<file path="src/rtl/tile_rotate_buffer_if.sv">
// Bus-side signal bundle for tile_rotate_buffer: sequencer handshake, pixel data and status.
// I_MIRROR exists only when ROT_BUF_MIRROR_EN is defined.
interface tile_rotate_buffer_if #(
  parameter int PIX_W = 24
);
  logic             I_START;
  logic             I_DMA_READY;
  logic             I_WRITE;
  logic [PIX_W-1:0] I_RDATA;
  logic             I_DIRECTION;
  logic [2:0]       I_DEGREES;
`ifdef ROT_BUF_MIRROR_EN
  logic             I_MIRROR;
`endif
  logic [PIX_W-1:0] O_WDATA;
  logic             O_VALID;
  logic             O_FULL;
  logic             O_OVERRUN;

  modport master (
    output I_START, I_DMA_READY, I_WRITE, I_RDATA, I_DIRECTION, I_DEGREES,
`ifdef ROT_BUF_MIRROR_EN
    output I_MIRROR,
`endif
    input  O_WDATA, O_VALID, O_FULL, O_OVERRUN
  );

  modport slave (
    input  I_START, I_DMA_READY, I_WRITE, I_RDATA, I_DIRECTION, I_DEGREES,
`ifdef ROT_BUF_MIRROR_EN
    input  I_MIRROR,
`endif
    output O_WDATA, O_VALID, O_FULL, O_OVERRUN
  );
endinterface

</file>
<file path="src/rtl/tile_rotate_buffer.sv">
// Captures an 8x8 pixel tile during READ beats and replays it rotated during WRITE beats.
// Optional ROT_BUF_MIRROR_EN adds a horizontal mirror applied before the rotation.
module tile_rotate_buffer #(
  parameter int PIX_W = 24
) (
  input  logic                 I_HCLK,
  input  logic                 I_HRESET_N,
  tile_rotate_buffer_if.slave  bus
);

  typedef enum logic [1:0] {FILL, PREP, DRAIN} state_e;

  state_e           state_q, state_d;
  logic [5:0]       fill_cnt_q, fill_cnt_d;
  logic [5:0]       drain_cnt_q, drain_cnt_d;
  logic [1:0]       ang_q, ang_d;
  logic             mir_q, mir_d;
  logic [PIX_W-1:0] wdata_q, wdata_d;
  logic             valid_q, valid_d;
  logic             full_q, full_d;
  logic             overrun_q, overrun_d;
  logic             wr_en;

  logic [PIX_W-1:0] mem [64];

  logic [1:0]       eff_ang;
  logic             eff_mir;
  logic [5:0]       rd_idx;
  logic [PIX_W-1:0] rd_pix;
  logic             read_beat;
  logic             consume_beat;

  // Output position k = (i,j) -> source index 8*row + col; mirror flips the source column.
  function automatic logic [5:0] map_idx(input logic [5:0] k, input logic [1:0] ang,
                                         input logic mir);
    logic [2:0] i, j, r, c;
    i = k[5:3];
    j = k[2:0];
    case (ang)
      2'd1:    begin r = 3'd7 - j; c = i;        end
      2'd2:    begin r = 3'd7 - i; c = 3'd7 - j; end
      2'd3:    begin r = j;        c = 3'd7 - i; end
      default: begin r = i;        c = j;        end
    endcase
    if (mir) c = 3'd7 - c;
    return {r, c};
  endfunction

  // Counter-clockwise by n is clockwise by (4-n) mod 4, which is a 2-bit negation.
  assign eff_ang = bus.I_DEGREES[2] ? 2'd0
                 : (bus.I_DIRECTION ? bus.I_DEGREES[1:0] : 2'd0 - bus.I_DEGREES[1:0]);
`ifdef ROT_BUF_MIRROR_EN
  assign eff_mir = bus.I_MIRROR;
`else
  assign eff_mir = 1'b0;
`endif

  assign read_beat    = bus.I_DMA_READY && !bus.I_WRITE;
  assign consume_beat = valid_q && bus.I_DMA_READY && bus.I_WRITE;
  assign rd_idx       = (state_q == PREP) ? map_idx(6'd0, eff_ang, eff_mir)
                                          : map_idx(drain_cnt_q + 6'd1, ang_q, mir_q);
  assign rd_pix       = mem[rd_idx];

  always_comb begin
    // NOTE: every next-state signal gets a default first so no path leaves it unassigned (no latches).
    state_d     = state_q;
    fill_cnt_d  = fill_cnt_q;
    drain_cnt_d = drain_cnt_q;
    ang_d       = ang_q;
    mir_d       = mir_q;
    wdata_d     = wdata_q;
    valid_d     = valid_q;
    full_d      = full_q;
    overrun_d   = overrun_q;
    wr_en       = 1'b0;

    if (bus.I_START) begin
      state_d     = FILL;
      fill_cnt_d  = '0;
      drain_cnt_d = '0;
      valid_d     = 1'b0;
      full_d      = 1'b0;
      overrun_d   = 1'b0;
    end else begin
      case (state_q)
        FILL: begin
          if (read_beat) begin
            wr_en      = 1'b1;
            fill_cnt_d = fill_cnt_q + 6'd1;
            if (fill_cnt_q == 6'd63) begin
              state_d = PREP;
              full_d  = 1'b1;
            end
          end
        end
        PREP: begin
          if (read_beat) overrun_d = 1'b1;
          ang_d   = eff_ang;
          mir_d   = eff_mir;
          wdata_d = rd_pix;
          valid_d = 1'b1;
          state_d = DRAIN;
        end
        DRAIN: begin
          if (read_beat) overrun_d = 1'b1;
          if (consume_beat) begin
            wdata_d     = rd_pix;
            drain_cnt_d = drain_cnt_q + 6'd1;
            if (drain_cnt_q == 6'd63) begin
              valid_d     = 1'b0;
              full_d      = 1'b0;
              drain_cnt_d = '0;
              fill_cnt_d  = '0;
              state_d     = FILL;
            end
          end
        end
        default: state_d = FILL;
      endcase
    end
  end

  // NOTE: state registers use non-blocking assignment so every flop samples pre-edge values.
  always_ff @(posedge I_HCLK or negedge I_HRESET_N) begin
    if (!I_HRESET_N) begin
      state_q     <= FILL;
      fill_cnt_q  <= '0;
      drain_cnt_q <= '0;
      ang_q       <= '0;
      mir_q       <= 1'b0;
      wdata_q     <= '0;
      valid_q     <= 1'b0;
      full_q      <= 1'b0;
      overrun_q   <= 1'b0;
    end else begin
      state_q     <= state_d;
      fill_cnt_q  <= fill_cnt_d;
      drain_cnt_q <= drain_cnt_d;
      ang_q       <= ang_d;
      mir_q       <= mir_d;
      wdata_q     <= wdata_d;
      valid_q     <= valid_d;
      full_q      <= full_d;
      overrun_q   <= overrun_d;
    end
  end

  // NOTE: pixel storage has no reset; it is always written before it is read.
  always_ff @(posedge I_HCLK) begin
    if (wr_en) mem[fill_cnt_q] <= bus.I_RDATA;
  end

  assign bus.O_WDATA   = wdata_q;
  assign bus.O_VALID   = valid_q;
  assign bus.O_FULL    = full_q;
  assign bus.O_OVERRUN = overrun_q;

endmodule

</file>
<file path="src/flat_wrapper.sv">
// flat-port wrapper written by rule: the top's interface ports become plain ports
module tile_rotate_buffer_flat 
#(
  parameter int PIX_W = 24
)
  (I_HCLK, I_HRESET_N, bus_I_START, bus_I_DMA_READY, bus_I_WRITE, bus_I_RDATA, bus_I_DIRECTION, bus_I_DEGREES, bus_O_WDATA, bus_O_VALID, bus_O_FULL, bus_O_OVERRUN);
  tile_rotate_buffer_if #(.PIX_W(PIX_W)) bus_i ();
  input  logic I_HCLK;
  input  logic I_HRESET_N;
  input wire logic [$bits(bus_i.I_START)-1:0] bus_I_START;
  input wire logic [$bits(bus_i.I_DMA_READY)-1:0] bus_I_DMA_READY;
  input wire logic [$bits(bus_i.I_WRITE)-1:0] bus_I_WRITE;
  input wire logic [$bits(bus_i.I_RDATA)-1:0] bus_I_RDATA;
  input wire logic [$bits(bus_i.I_DIRECTION)-1:0] bus_I_DIRECTION;
  input wire logic [$bits(bus_i.I_DEGREES)-1:0] bus_I_DEGREES;
  output wire logic [$bits(bus_i.O_WDATA)-1:0] bus_O_WDATA;
  output wire logic [$bits(bus_i.O_VALID)-1:0] bus_O_VALID;
  output wire logic [$bits(bus_i.O_FULL)-1:0] bus_O_FULL;
  output wire logic [$bits(bus_i.O_OVERRUN)-1:0] bus_O_OVERRUN;
  assign bus_i.I_START = bus_I_START;
  assign bus_i.I_DMA_READY = bus_I_DMA_READY;
  assign bus_i.I_WRITE = bus_I_WRITE;
  assign bus_i.I_RDATA = bus_I_RDATA;
  assign bus_i.I_DIRECTION = bus_I_DIRECTION;
  assign bus_i.I_DEGREES = bus_I_DEGREES;
  assign bus_O_WDATA = bus_i.O_WDATA;
  assign bus_O_VALID = bus_i.O_VALID;
  assign bus_O_FULL = bus_i.O_FULL;
  assign bus_O_OVERRUN = bus_i.O_OVERRUN;
  tile_rotate_buffer #(.PIX_W(PIX_W)) u_core (.I_HCLK(I_HCLK), .I_HRESET_N(I_HRESET_N), .bus(bus_i));
endmodule
</file>
<file path="config.mk">
export PLATFORM = ihp-sg13g2
export DESIGN_NAME = tile_rotate_buffer_flat
export DESIGN_NICKNAME = d
export VERILOG_FILES = /design/src/rtl/tile_rotate_buffer_if.sv /design/src/rtl/tile_rotate_buffer.sv /design/src/flat_wrapper.sv
export SDC_FILE = /design/constraint.sdc
export NUM_CORES = 2
export LEC_CHECK = 0
export BUFFER_PORTS_ARGS = -buffer_cell sg13g2_buf_4
export CAP_MARGIN = 30
export CELL_PAD_IN_SITES_DETAIL_PLACEMENT = 1
export CELL_PAD_IN_SITES_GLOBAL_PLACEMENT = 1
export CORE_ASPECT_RATIO = 1.2
export CORE_MARGIN = 20
export CORE_UTILIZATION = 35
export DETAILED_ROUTE_END_ITERATION = 6
export PLACE_DENSITY = 0.65
export SETUP_SLACK_MARGIN = 0.5
export SLEW_MARGIN = 20
export SYNTH_ARGS = -nofsm -noshare
export SYNTH_HDL_FRONTEND = slang
export SYNTH_SLANG_ARGS = --single-unit
</file>
<file path="constraint.sdc">
create_clock -name I_HCLK -period 2.8 [get_ports I_HCLK]
set_input_delay 0.14 -clock I_HCLK [delete_from_list [all_inputs] [get_ports I_HCLK]]
set_output_delay 0.14 -clock I_HCLK [all_outputs]
set_load 0.005 [all_outputs]
</file>
<file path="ihp-sg13g2_excerpts/config.mk">
# Excerpt of ihp-sg13g2/config.mk
# The design's config.mk overrides what is set with ?=.
export DONT_USE_CELLS += \
sg13g2_lgcp_1 \
sg13g2_sighold \
sg13g2_slgcp_1 \
sg13g2_dfrbp_2
export MIN_ROUTING_LAYER    ?= Metal2
export MAX_ROUTING_LAYER    ?= Metal5
</file>
<file path="ihp-sg13g2_excerpts/tech.lef">
# Excerpt of ihp-sg13g2/lef/sg13g2_tech.lef
LAYER Metal1
  TYPE ROUTING ;
  DIRECTION HORIZONTAL ;
  PITCH 0.42 ;
  WIDTH 0.16 ;
END Metal1
LAYER Metal2
  TYPE ROUTING ;
  DIRECTION VERTICAL ;
  PITCH 0.48 ;
  WIDTH 0.20 ;
END Metal2
LAYER Metal3
  TYPE ROUTING ;
  DIRECTION HORIZONTAL ;
  PITCH 0.42 ;
  WIDTH 0.20 ;
END Metal3
LAYER Metal4
  TYPE ROUTING ;
  DIRECTION VERTICAL ;
  PITCH 0.48 ;
  WIDTH 0.20 ;
END Metal4
LAYER Metal5
  TYPE ROUTING ;
  DIRECTION HORIZONTAL ;
  PITCH 0.42 ;
  WIDTH 0.20 ;
END Metal5
# Excerpt of ihp-sg13g2/lef/sg13g2_stdcell.lef
SITE CoreSite
  CLASS CORE ;
  SIZE 0.48 BY 3.78 ;
END CoreSite
</file>
<file path="ihp-sg13g2_excerpts/setRC.tcl">
# Excerpt of ihp-sg13g2/setRC.tcl
# Resistance in kohm and capacitance in pF, per um of wire. Final timing uses extracted values instead.
set_layer_rc -layer Metal2 -resistance 2.53519E-03 -capacitance 1.69121E-04
set_layer_rc -layer Metal3 -resistance 1.54329E-03 -capacitance 1.82832E-04
set_layer_rc -layer Metal4 -resistance 6.31424E-04 -capacitance 1.66454E-04
set_layer_rc -layer Metal5 -resistance 6.84051E-04 -capacitance 8.57431E-05
set_wire_rc -signal -resistance 2.07259E-03 -capacitance 1.73072E-04
set_wire_rc -clock -resistance 2.48603E-03 -capacitance 1.44812E-04
</file>
<file path="ihp-sg13g2_excerpts/cells.lib">
/* An excerpt, not the whole library; the values are those that the flow read. It holds, for a
   selection of cell families, the type with the most instances after synthesis. It also covers part
   of the worst setup path after layout. Delay tables are given for some arcs of that path, cut to
   the rows and columns near its slews and loads. Of an arc's conditions, only those that set its
   delay on the path are kept. Everything else is left out. */
/* ihp-sg13g2/lib/sg13g2_stdcell_typ_1p20V_25C.lib */
library (sg13g2_stdcell_typ_1p20V_25C) {
  delay_model : table_lookup;
  capacitive_load_unit (1,pf);
  leakage_power_unit : "1pW";
  time_unit : "1ns";
  voltage_unit : "1V";
  nom_temperature : 25;
  nom_voltage : 1.2;
  operating_conditions (sg13g2_stdcell_typ_1p20V_25C) {
    process : 1;
    temperature : 25;
    voltage : 1.2;
  }
  lu_table_template (TIMING_DELAY_7x7ds1) {
    variable_1 : input_net_transition;
    variable_2 : total_output_net_capacitance;
  }
  cell (sg13g2_a21o_1) {
    area : 12.7008;
    pin (X) {
      direction : "output";
      function : "((A1*A2)+B1)";
      max_capacitance : 0.3;
      timing () {
        related_pin : "B1";
        timing_sense : positive_unate;
        timing_type : combinational;
        when : "(A1 * !A2)";
        cell_rise (TIMING_DELAY_7x7ds1) {
          index_1 ("0.6408, 1.263, 2.5074");
          index_2 ("0.001, 0.0234");
          values ( \
            "0.178423, 0.263195", \
            "0.22932, 0.331993", \
            "0.294517, 0.42102" \
          );
        }
      }
    }
    pin (A1) {
      direction : "input";
      capacitance : 0.00271758;
      rise_capacitance : 0.00270998;
      fall_capacitance : 0.00272519;
    }
    pin (A2) {
      direction : "input";
      capacitance : 0.00280734;
      rise_capacitance : 0.00285139;
      fall_capacitance : 0.00276328;
    }
    pin (B1) {
      direction : "input";
      capacitance : 0.00263163;
      rise_capacitance : 0.00269596;
      fall_capacitance : 0.00256731;
    }
  }
  cell (sg13g2_buf_1) {
    area : 7.2576;
    cell_leakage_power : 110.317;
    pin (X) {
      direction : "output";
      function : "A";
      max_capacitance : 0.3;
    }
    pin (A) {
      direction : "input";
      capacitance : 0.00226339;
      rise_capacitance : 0.00229273;
      fall_capacitance : 0.00223405;
    }
  }
  cell (sg13g2_buf_2) {
    area : 9.072;
    pin (X) {
      direction : "output";
      function : "A";
      max_capacitance : 0.6;
      timing () {
        related_pin : "A";
        timing_sense : positive_unate;
        timing_type : combinational;
        cell_fall (TIMING_DELAY_7x7ds1) {
          index_1 ("0.0186, 0.0966, 0.174");
          index_2 ("0.001, 0.0468");
          values ( \
            "0.0610477, 0.122568", \
            "0.0973287, 0.160149", \
            "0.121182, 0.185907" \
          );
        }
      }
    }
    pin (A) {
      direction : "input";
      capacitance : 0.00261926;
      rise_capacitance : 0.002663;
      fall_capacitance : 0.00257552;
    }
  }
  cell (sg13g2_dfrbpq_1) {
    area : 48.9888;
    cell_leakage_power : 510.516;
    pin (Q) {
      direction : "output";
      function : "IQ";
      max_capacitance : 0.3;
    }
    pin (CLK) {
      direction : "input";
      capacitance : 0.00276968;
      rise_capacitance : 0.00296935;
      fall_capacitance : 0.00253673;
    }
    pin (D) {
      direction : "input";
      capacitance : 0.00141962;
      rise_capacitance : 0.00140953;
      fall_capacitance : 0.00142972;
    }
    pin (RESET_B) {
      direction : "input";
      capacitance : 0.00508666;
      rise_capacitance : 0.00509659;
      fall_capacitance : 0.00507838;
    }
    ff (IQ,IQN) {
      clear : "RESET_B'";
      clocked_on : "CLK";
      next_state : "D";
    }
  }
  cell (sg13g2_mux2_1) {
    area : 18.144;
    cell_leakage_power : 246.339;
    pin (X) {
      direction : "output";
      function : "(!S*A0)+(S*A1)";
      max_capacitance : 0.3;
    }
    pin (A0) {
      direction : "input";
      capacitance : 0.00278055;
      rise_capacitance : 0.00282301;
      fall_capacitance : 0.00273808;
    }
    pin (A1) {
      direction : "input";
      capacitance : 0.00288461;
      rise_capacitance : 0.0029269;
      fall_capacitance : 0.00284232;
    }
    pin (S) {
      direction : "input";
      capacitance : 0.00505031;
      rise_capacitance : 0.00509659;
      fall_capacitance : 0.00500403;
    }
  }
  cell (sg13g2_nand3_1) {
    area : 9.072;
    pin (Y) {
      direction : "output";
      function : "!(A*B*C)";
      max_capacitance : 0.3;
      timing () {
        related_pin : "C";
        timing_sense : negative_unate;
        timing_type : combinational;
        cell_rise (TIMING_DELAY_7x7ds1) {
          index_1 ("0.0186, 0.0966");
          index_2 ("0.001, 0.0234, 0.039");
          values ( \
            "0.0313866, 0.0958941, 0.139441", \
            "0.0617536, 0.139592, 0.184045" \
          );
        }
      }
    }
    pin (A) {
      direction : "input";
      capacitance : 0.00287977;
      rise_capacitance : 0.00291574;
      fall_capacitance : 0.0028438;
    }
    pin (B) {
      direction : "input";
      capacitance : 0.00300949;
      rise_capacitance : 0.00311491;
      fall_capacitance : 0.00290407;
    }
    pin (C) {
      direction : "input";
      capacitance : 0.00297917;
      rise_capacitance : 0.00310025;
      fall_capacitance : 0.00285809;
    }
  }
  cell (sg13g2_nor2_1) {
    area : 7.2576;
    cell_leakage_power : 82.9235;
    pin (Y) {
      direction : "output";
      function : "!(A+B)";
      max_capacitance : 0.3;
    }
    pin (A) {
      direction : "input";
      capacitance : 0.00304068;
      rise_capacitance : 0.00301218;
      fall_capacitance : 0.00306918;
    }
    pin (B) {
      direction : "input";
      capacitance : 0.00291906;
      rise_capacitance : 0.00299277;
      fall_capacitance : 0.00284534;
    }
  }
  cell (sg13g2_nor4_1) {
    area : 10.8864;
    pin (Y) {
      direction : "output";
      function : "!(A+B+C+D)";
      max_capacitance : 0.3;
      timing () {
        related_pin : "D";
        timing_sense : negative_unate;
        timing_type : combinational;
        cell_rise (TIMING_DELAY_7x7ds1) {
          index_1 ("0.0186, 0.0966");
          index_2 ("0.001, 0.0234");
          values ( \
            "0.0712824, 0.340684", \
            "0.0957404, 0.36616" \
          );
        }
      }
    }
    pin (A) {
      direction : "input";
      capacitance : 0.00298675;
      rise_capacitance : 0.0029524;
      fall_capacitance : 0.00302109;
    }
    pin (B) {
      direction : "input";
      capacitance : 0.003003;
      rise_capacitance : 0.00299387;
      fall_capacitance : 0.00301212;
    }
    pin (C) {
      direction : "input";
      capacitance : 0.00297233;
      rise_capacitance : 0.00298617;
      fall_capacitance : 0.00295848;
    }
    pin (D) {
      direction : "input";
      capacitance : 0.00283259;
      rise_capacitance : 0.00292446;
      fall_capacitance : 0.00274073;
    }
  }
  cell (sg13g2_o21ai_1) {
    area : 9.072;
    cell_leakage_power : 126.64;
    pin (Y) {
      direction : "output";
      function : "!((A1+A2)*B1)";
      max_capacitance : 0.3;
    }
    pin (A1) {
      direction : "input";
      capacitance : 0.00337155;
      rise_capacitance : 0.00346418;
      fall_capacitance : 0.00327892;
    }
    pin (A2) {
      direction : "input";
      capacitance : 0.0033406;
      rise_capacitance : 0.00352754;
      fall_capacitance : 0.00315366;
    }
    pin (B1) {
      direction : "input";
      capacitance : 0.00320963;
      rise_capacitance : 0.00329962;
      fall_capacitance : 0.00311964;
    }
  }
}
</file>
Use of the excerpt's cells after synthesis.
Instances and area: dfrbpq_1 (number 1579, area of all instances 77353.3 µm²); mux2_1 (number 1507, area of all instances 27343.0 µm²); nor2_1 (number 373, area of all instances 2707.1 µm²); o21ai_1 (number 352, area of all instances 3193.3 µm²); buf_1 (number 301, area of all instances 2184.5 µm²); buf_2 (number 205, area of all instances 1859.8 µm²); nand3_1 (number 105, area of all instances 952.6 µm²); nor4_1 (number 70, area of all instances 762.0 µm²); a21o_1 (number 46, area of all instances 584.2 µm²); types not in the excerpt (31) (number 1770, area of all instances 22469.3 µm²); all cells (number 6308, area of all instances 139409.2 µm²).

Cell delays on the worst setup path of the routed design. Extracted parasitics: loads include the wires, and delays are computed at the effective capacitance, not at the whole load.

Kind: reg-to-reg. Clock arrival at the launching flip-flop: 0.4526 ns.

Arc by arc: dfrbpq_2 (pins CLK to Q, edge in and out rise to rise, input wire delay 0.0000 ns, input slew 0.0257 ns, fanout 8, load 0.0442 pF, cell delay 0.2380 ns); mux2_1 (pins S to X, edge in and out rise to fall, input wire delay 0.0007 ns, input slew 0.0994 ns, fanout 1, load 0.0068 pF, cell delay 0.1899 ns); mux2_2 (pins A0 to X, edge in and out fall to fall, input wire delay 0.0001 ns, input slew 0.0471 ns, fanout 3, load 0.0198 pF, cell delay 0.1657 ns); buf_1 (pins A to X, edge in and out fall to fall, input wire delay 0.0003 ns, input slew 0.0604 ns, fanout 2, load 0.0165 pF, cell delay 0.1088 ns); or4_2 (pins C to X, edge in and out fall to fall, input wire delay 0.0003 ns, input slew 0.0599 ns, fanout 2, load 0.0096 pF, cell delay 0.2451 ns); nand3_1 (pins C to Y, edge in and out fall to rise, input wire delay 0.0001 ns, input slew 0.0619 ns, fanout 2, load 0.0233 pF, cell delay 0.1194 ns); buf_8 (pins A to X, edge in and out rise to rise, input wire delay 0.0006 ns, input slew 0.1140 ns, fanout 4, load 0.0535 pF, cell delay 0.1190 ns); buf_16 (pins A to X, edge in and out rise to rise, input wire delay 0.0034 ns, input slew 0.0425 ns, fanout 6, load 0.0819 pF, cell delay 0.0814 ns); buf_1 (pins A to X, edge in and out rise to rise, input wire delay 0.0056 ns, input slew 0.0352 ns, fanout 6, load 0.0262 pF, cell delay 0.1300 ns); and2_1 (pins B to X, edge in and out rise to rise, input wire delay 0.0003 ns, input slew 0.1129 ns, fanout 1, load 0.0075 pF, cell delay 0.1264 ns); a221oi_1 (pins C1 to Y, edge in and out rise to fall, input wire delay 0.0001 ns, input slew 0.0440 ns, fanout 1, load 0.0032 pF, cell delay 0.0391 ns); nor4_1 (pins D to Y, edge in and out fall to rise, input wire delay 0.0000 ns, input slew 0.0954 ns, fanout 1, load 0.0060 pF, cell delay 0.1554 ns); buf_2 (pins A to X, edge in and out rise to rise, input wire delay 0.0001 ns, input slew 0.1625 ns, fanout 1, load 0.0137 pF, cell delay 0.1342 ns); nor3_1 (pins B to Y, edge in and out rise to fall, input wire delay 0.0004 ns, input slew 0.0436 ns, fanout 1, load 0.0052 pF, cell delay 0.0469 ns); buf_2 (pins A to X, edge in and out fall to fall, input wire delay 0.0001 ns, input slew 0.0487 ns, fanout 1, load 0.0255 pF, cell delay 0.1079 ns); a221oi_1 (pins B2 to Y, edge in and out fall to rise, input wire delay 0.0008 ns, input slew 0.0514 ns, fanout 1, load 0.0503 pF, cell delay 0.5550 ns); a21o_1 (pins B1 to X, edge in and out rise to rise, input wire delay 0.0036 ns, input slew 0.6715 ns, fanout 1, load 0.0035 pF, cell delay 0.1906 ns).

Arrival time: 3.2220 ns. Required time: 3.1284 ns. Path slack: -0.0936 ns.

==> impl_metrics.env <==
export IMPL_synth_main_ff_cell="dfrbpq_1"
export IMPL_fillers=25300
export IMPL_fin_crit_ns=2.89
export IMPL_drv_fanout=1
export IMPL_tns_ns=-0.185
export IMPL_grt_max_degree=17
export IMPL_nWellTaps=0
export IMPL_post_place_ws_ns=-0.409
export IMPL_cts_root_buf="buf_16"
export IMPL_grt_pass1_wl_mm=513
export IMPL_grt_util_all_layers_pct=10.1
export IMPL_core_area_mm2=0.396
export IMPL_syn_inst=6308
export IMPL_synth_warning_count=1
export IMPL_synthesis_area_mm2=0.139
export IMPL_cp_max_fo=8
export IMPL_p_seq_share_pct=58.4
export IMPL_switching_share_pct=15.6
export IMPL_status="finished with violations"
export IMPL_antenna_found_initial=12
export IMPL_p_leak_nw=14600
export IMPL_port_buffers=59
export IMPL_routed_wl_metal4_mm=11.3
export IMPL_chipWidth_um=616
export IMPL_wl_per_cell_um=41.1
export IMPL_htreeDepth=5
export IMPL_required_ns=3.13
export IMPL_final_util_pct=42.8
export IMPL_multi_input_area_mm2=0.0534
export IMPL_routed_via_density=6.23
export IMPL_ys_types=40
export IMPL_switchingPower_mw=8.21
export IMPL_fp_dieH_um=731
export IMPL_hold_viol=0
export IMPL_hold_start="bus_I_DEGREES[1]"
export IMPL_gp_congestion=0.488
export IMPL_hp_class="input pin to flop"
export IMPL_max_freq_ghz=0.346
export IMPL_synth_seq_cells=1579
export IMPL_rows=182
export IMPL_nets=8807
export IMPL_timing_hold_ws_ns=0.186
export IMPL_total_power_mw=52.7
export IMPL_areaGrowthSynthToFinish_pct=21.5
export IMPL_cts_buffers=247
export IMPL_yosysSeqAreaShare_pct=55.5
export IMPL_setup_viol=6
export IMPL_drt_metal2_wl_mm=192
export IMPL_cp_arrival_ns=3.22
export IMPL_ios=60
export IMPL_dieArea_mm2=0.451
export IMPL_drt_wl_total_mm=361
export IMPL_drcViolationCount=0
export IMPL_worst_clock_skew_ns=0.0154
export IMPL_clkLatencyLatePin_ns=0.46
export IMPL_p_per_area_mw_per_mm2=311
export IMPL_antenna_left=0
export IMPL_grt_overflow_total=0
export IMPL_worst_slack_ns=-0.0936
export IMPL_cts_tree="built"
export IMPL_startpoint="u_core.ang_q[0]$_DFFE_PN0P_"
export IMPL_clkTransAtPathRegs_ns=0.03
export IMPL_drt_pass1_iter_count=5
export IMPL_drive_gt1_share_pct=10.9
export IMPL_first_iter_violations=3077
export IMPL_worstMarginPinSlew_ns=0.705
export IMPL_irDropWorstVdd_uv=6680
export IMPL_drv_cap=0
export IMPL_final_max_slew_viol_count=0
export IMPL_p_clk_share_pct=38.6
export IMPL_slew_headroom_pct=71.9
export IMPL_violations="max-fanout violations, negative setup slack"
export IMPL_clock_sinks=1579
export IMPL_internal_power_mw=44.4
export IMPL_metal3_length_mm=158
export IMPL_hpwl_mm=281
export IMPL_rr_startpoint="u_core.ang_q[0]$_DFFE_PN0P_"
export IMPL_finalCritPeriodShare_pct=103
export IMPL_cp_start_kind="flop"
export IMPL_initial_utilization_pct=35.2
export IMPL_regArea_mm2=0.0774
export IMPL_max_clock_path_buffers=4
export IMPL_vias=54700
export IMPL_rsz0062_at_grt="true"
export IMPL_p_comb_share_pct=3.0
export IMPL_grt_pass1_vias=58300
export IMPL_endpoint_kind="flop"
export IMPL_synth_area_per_cell_um2=22.1
export IMPL_critical_path_class="flop to flop"
-- Yosys cell counts, types with 12 or more instances --
cell type	n	area, um^2
or3_1	12	152
o21ai_1	352	3190
nand4_1	14	152
nand2_1	285	2070
mux2_1	1507	27300
a21oi_1	130	1180
nor2b_1	41	372
buf_4	88	1280
mux4_1	129	4920
buf_2	205	1860
inv_1	185	1010
buf_8	86	2030
buf_1	301	2180
nor2_1	373	2710
nor4_1	70	762
a22oi_1	101	1100
nand3b_1	12	152
dfrbpq_1	1579	77400
nand2b_1	160	1450
a21o_1	46	584
or2_1	13	118
buf_16	22	998
nand3_1	105	953
nor3_1	205	1860
a221oi_1	151	2190
xnor2_1	13	189
and2_1	95	862
-- metal layers --
layer | vias to the layer above | global-route usage [%] | share of wire [%]
Metal5 | - | 0 | 0.022
Metal4 | 11 | 0.303 | 3.1
Metal3 | 1189 | 16.1 | 44
Metal2 | 26500 | 24.7 | 53
Metal1 | 27100 | - | -
-- state kept, by name, summed over array words and instances (netlist names) --
register	flops
u_core.ang_q	2
u_core.bus.O_FULL	1
u_core.bus.O_OVERRUN	1
u_core.bus.O_VALID	1
u_core.bus.O_WDATA	24
u_core.drain_cnt_q	6
u_core.fill_cnt_q	6
u_core.mem	1536
u_core.state_q	2
-- through the flow --
stage	cells	instance area, um^2
detailed placement	8391	154000
CTS	8743	168000
finish	8781	169000
global route	8779	169000
floorplan	7843	151000
global placement	8391	154000
-- path summary, 6_finish.rpt --
| check | endpoint | slack, ns | cells past startpoint |
|---|---|---|---|
| min in group asynchronous | u_core.ang_q[0]$_DFFE_PN0P_ | 0.29 | 2 |
| min | u_core.ang_q[1]$_DFFE_PN0P_ | 0.19 | 5 |
| max | u_core.bus.O_WDATA[14]$_DFFE_PN0P_ | -0.09 | 16 |
| min reg2reg | u_core.mem[50][15]$_DFFE_PP_ | 0.30 | 2 |
| max in group asynchronous | u_core.bus.O_WDATA[3]$_DFFE_PN0P_ | 1.78 | 4 |
| max reg2reg | u_core.bus.O_WDATA[14]$_DFFE_PN0P_ | -0.09 | 16 |
-- cell usage in the layout, fill, tap and decap left out, drive strengths merged --
cell type | Yosys | final
nand2b | 161 | 161
a22oi | 101 | 101
antennanp | 0 | 2
nand2 | 286 | 286
nand3 | 105 | 105
mux4 | 129 | 129
nor4 | 73 | 73
or4 | 7 | 7
dlygate4sd3 | 0 | 33
and2 | 95 | 95
tiehi | 1 | 1536
a221oi | 151 | 151
xnor2 | 13 | 13
nor2 | 377 | 377
nor3 | 207 | 207
or3 | 12 | 12
xor2 | 3 | 3
a21o | 46 | 46
mux2 | 1508 | 1508
buf | 702 | 1605
o21ai | 352 | 352
or2 | 13 | 13
and3 | 4 | 4
nand3b | 12 | 12
inv | 186 | 186
nand4 | 14 | 14
a21oi | 130 | 130
dfrbpq | 1579 | 1579
nor2b | 41 | 41
-- timing repair --
item / 4_1_cts / 5_1_grt
gates cloned: 0 / 0
hold buffers: 33 / 0
pin swaps: 71 / 70
resized for setup: 274 / 95
setup buffers: 65 / 36
hold endpoints to repair: 228 / 0
setup endpoints to repair: 234 / 309
-- worst max-delay path, stage by stage, from the launching register on --
cell,delay [ns]
dfrbpq_2,0.24
mux2_1,0.19
mux2_2,0.17
buf_1,0.11
or4_2,0.25
nand3_1,0.12
buf_8,0.12
buf_16,0.08
buf_1,0.13
and2_1,0.13
a221oi_1,0.04
nor4_1,0.16
buf_2,0.13
nor3_1,0.05
buf_2,0.11
a221oi_1,0.56
a21o_1,0.19
-- power groups by stage --
stage               Sequential [mW]  Clock [mW]  Combinational [mW]
finish                         30.7        20.3                1.60
global route                   30.8        21.2                1.78
CTS                            30.7        20.4                1.56
detailed placement             31.0           0                1.49
global placement               31.0           0                1.48
floorplan                      30.9           0               0.967
-- layout make-up --
cell class	instances	share of cell area [%]
diodes	2	0.00643
clock buffers	254	6.80
inverters	186	0.600
multi-input cells	3840	31.5
flip-flops and latches	1579	45.7
tie cells	1536	6.58
repair buffers	1384	8.85
-- logic make-up after synthesis --
kind of cell	after synthesis	synth area share (%)
other	1	0.00521
buffers and inverters	888	6.72
XOR/XNOR	16	0.167
flip-flops	1579	55.5
AO/OA/AOI/OAI	780	5.91
multiplexers	1637	23.2
AND/OR/NAND/NOR	1407	8.56
Power figures use the tool's default switching activity.
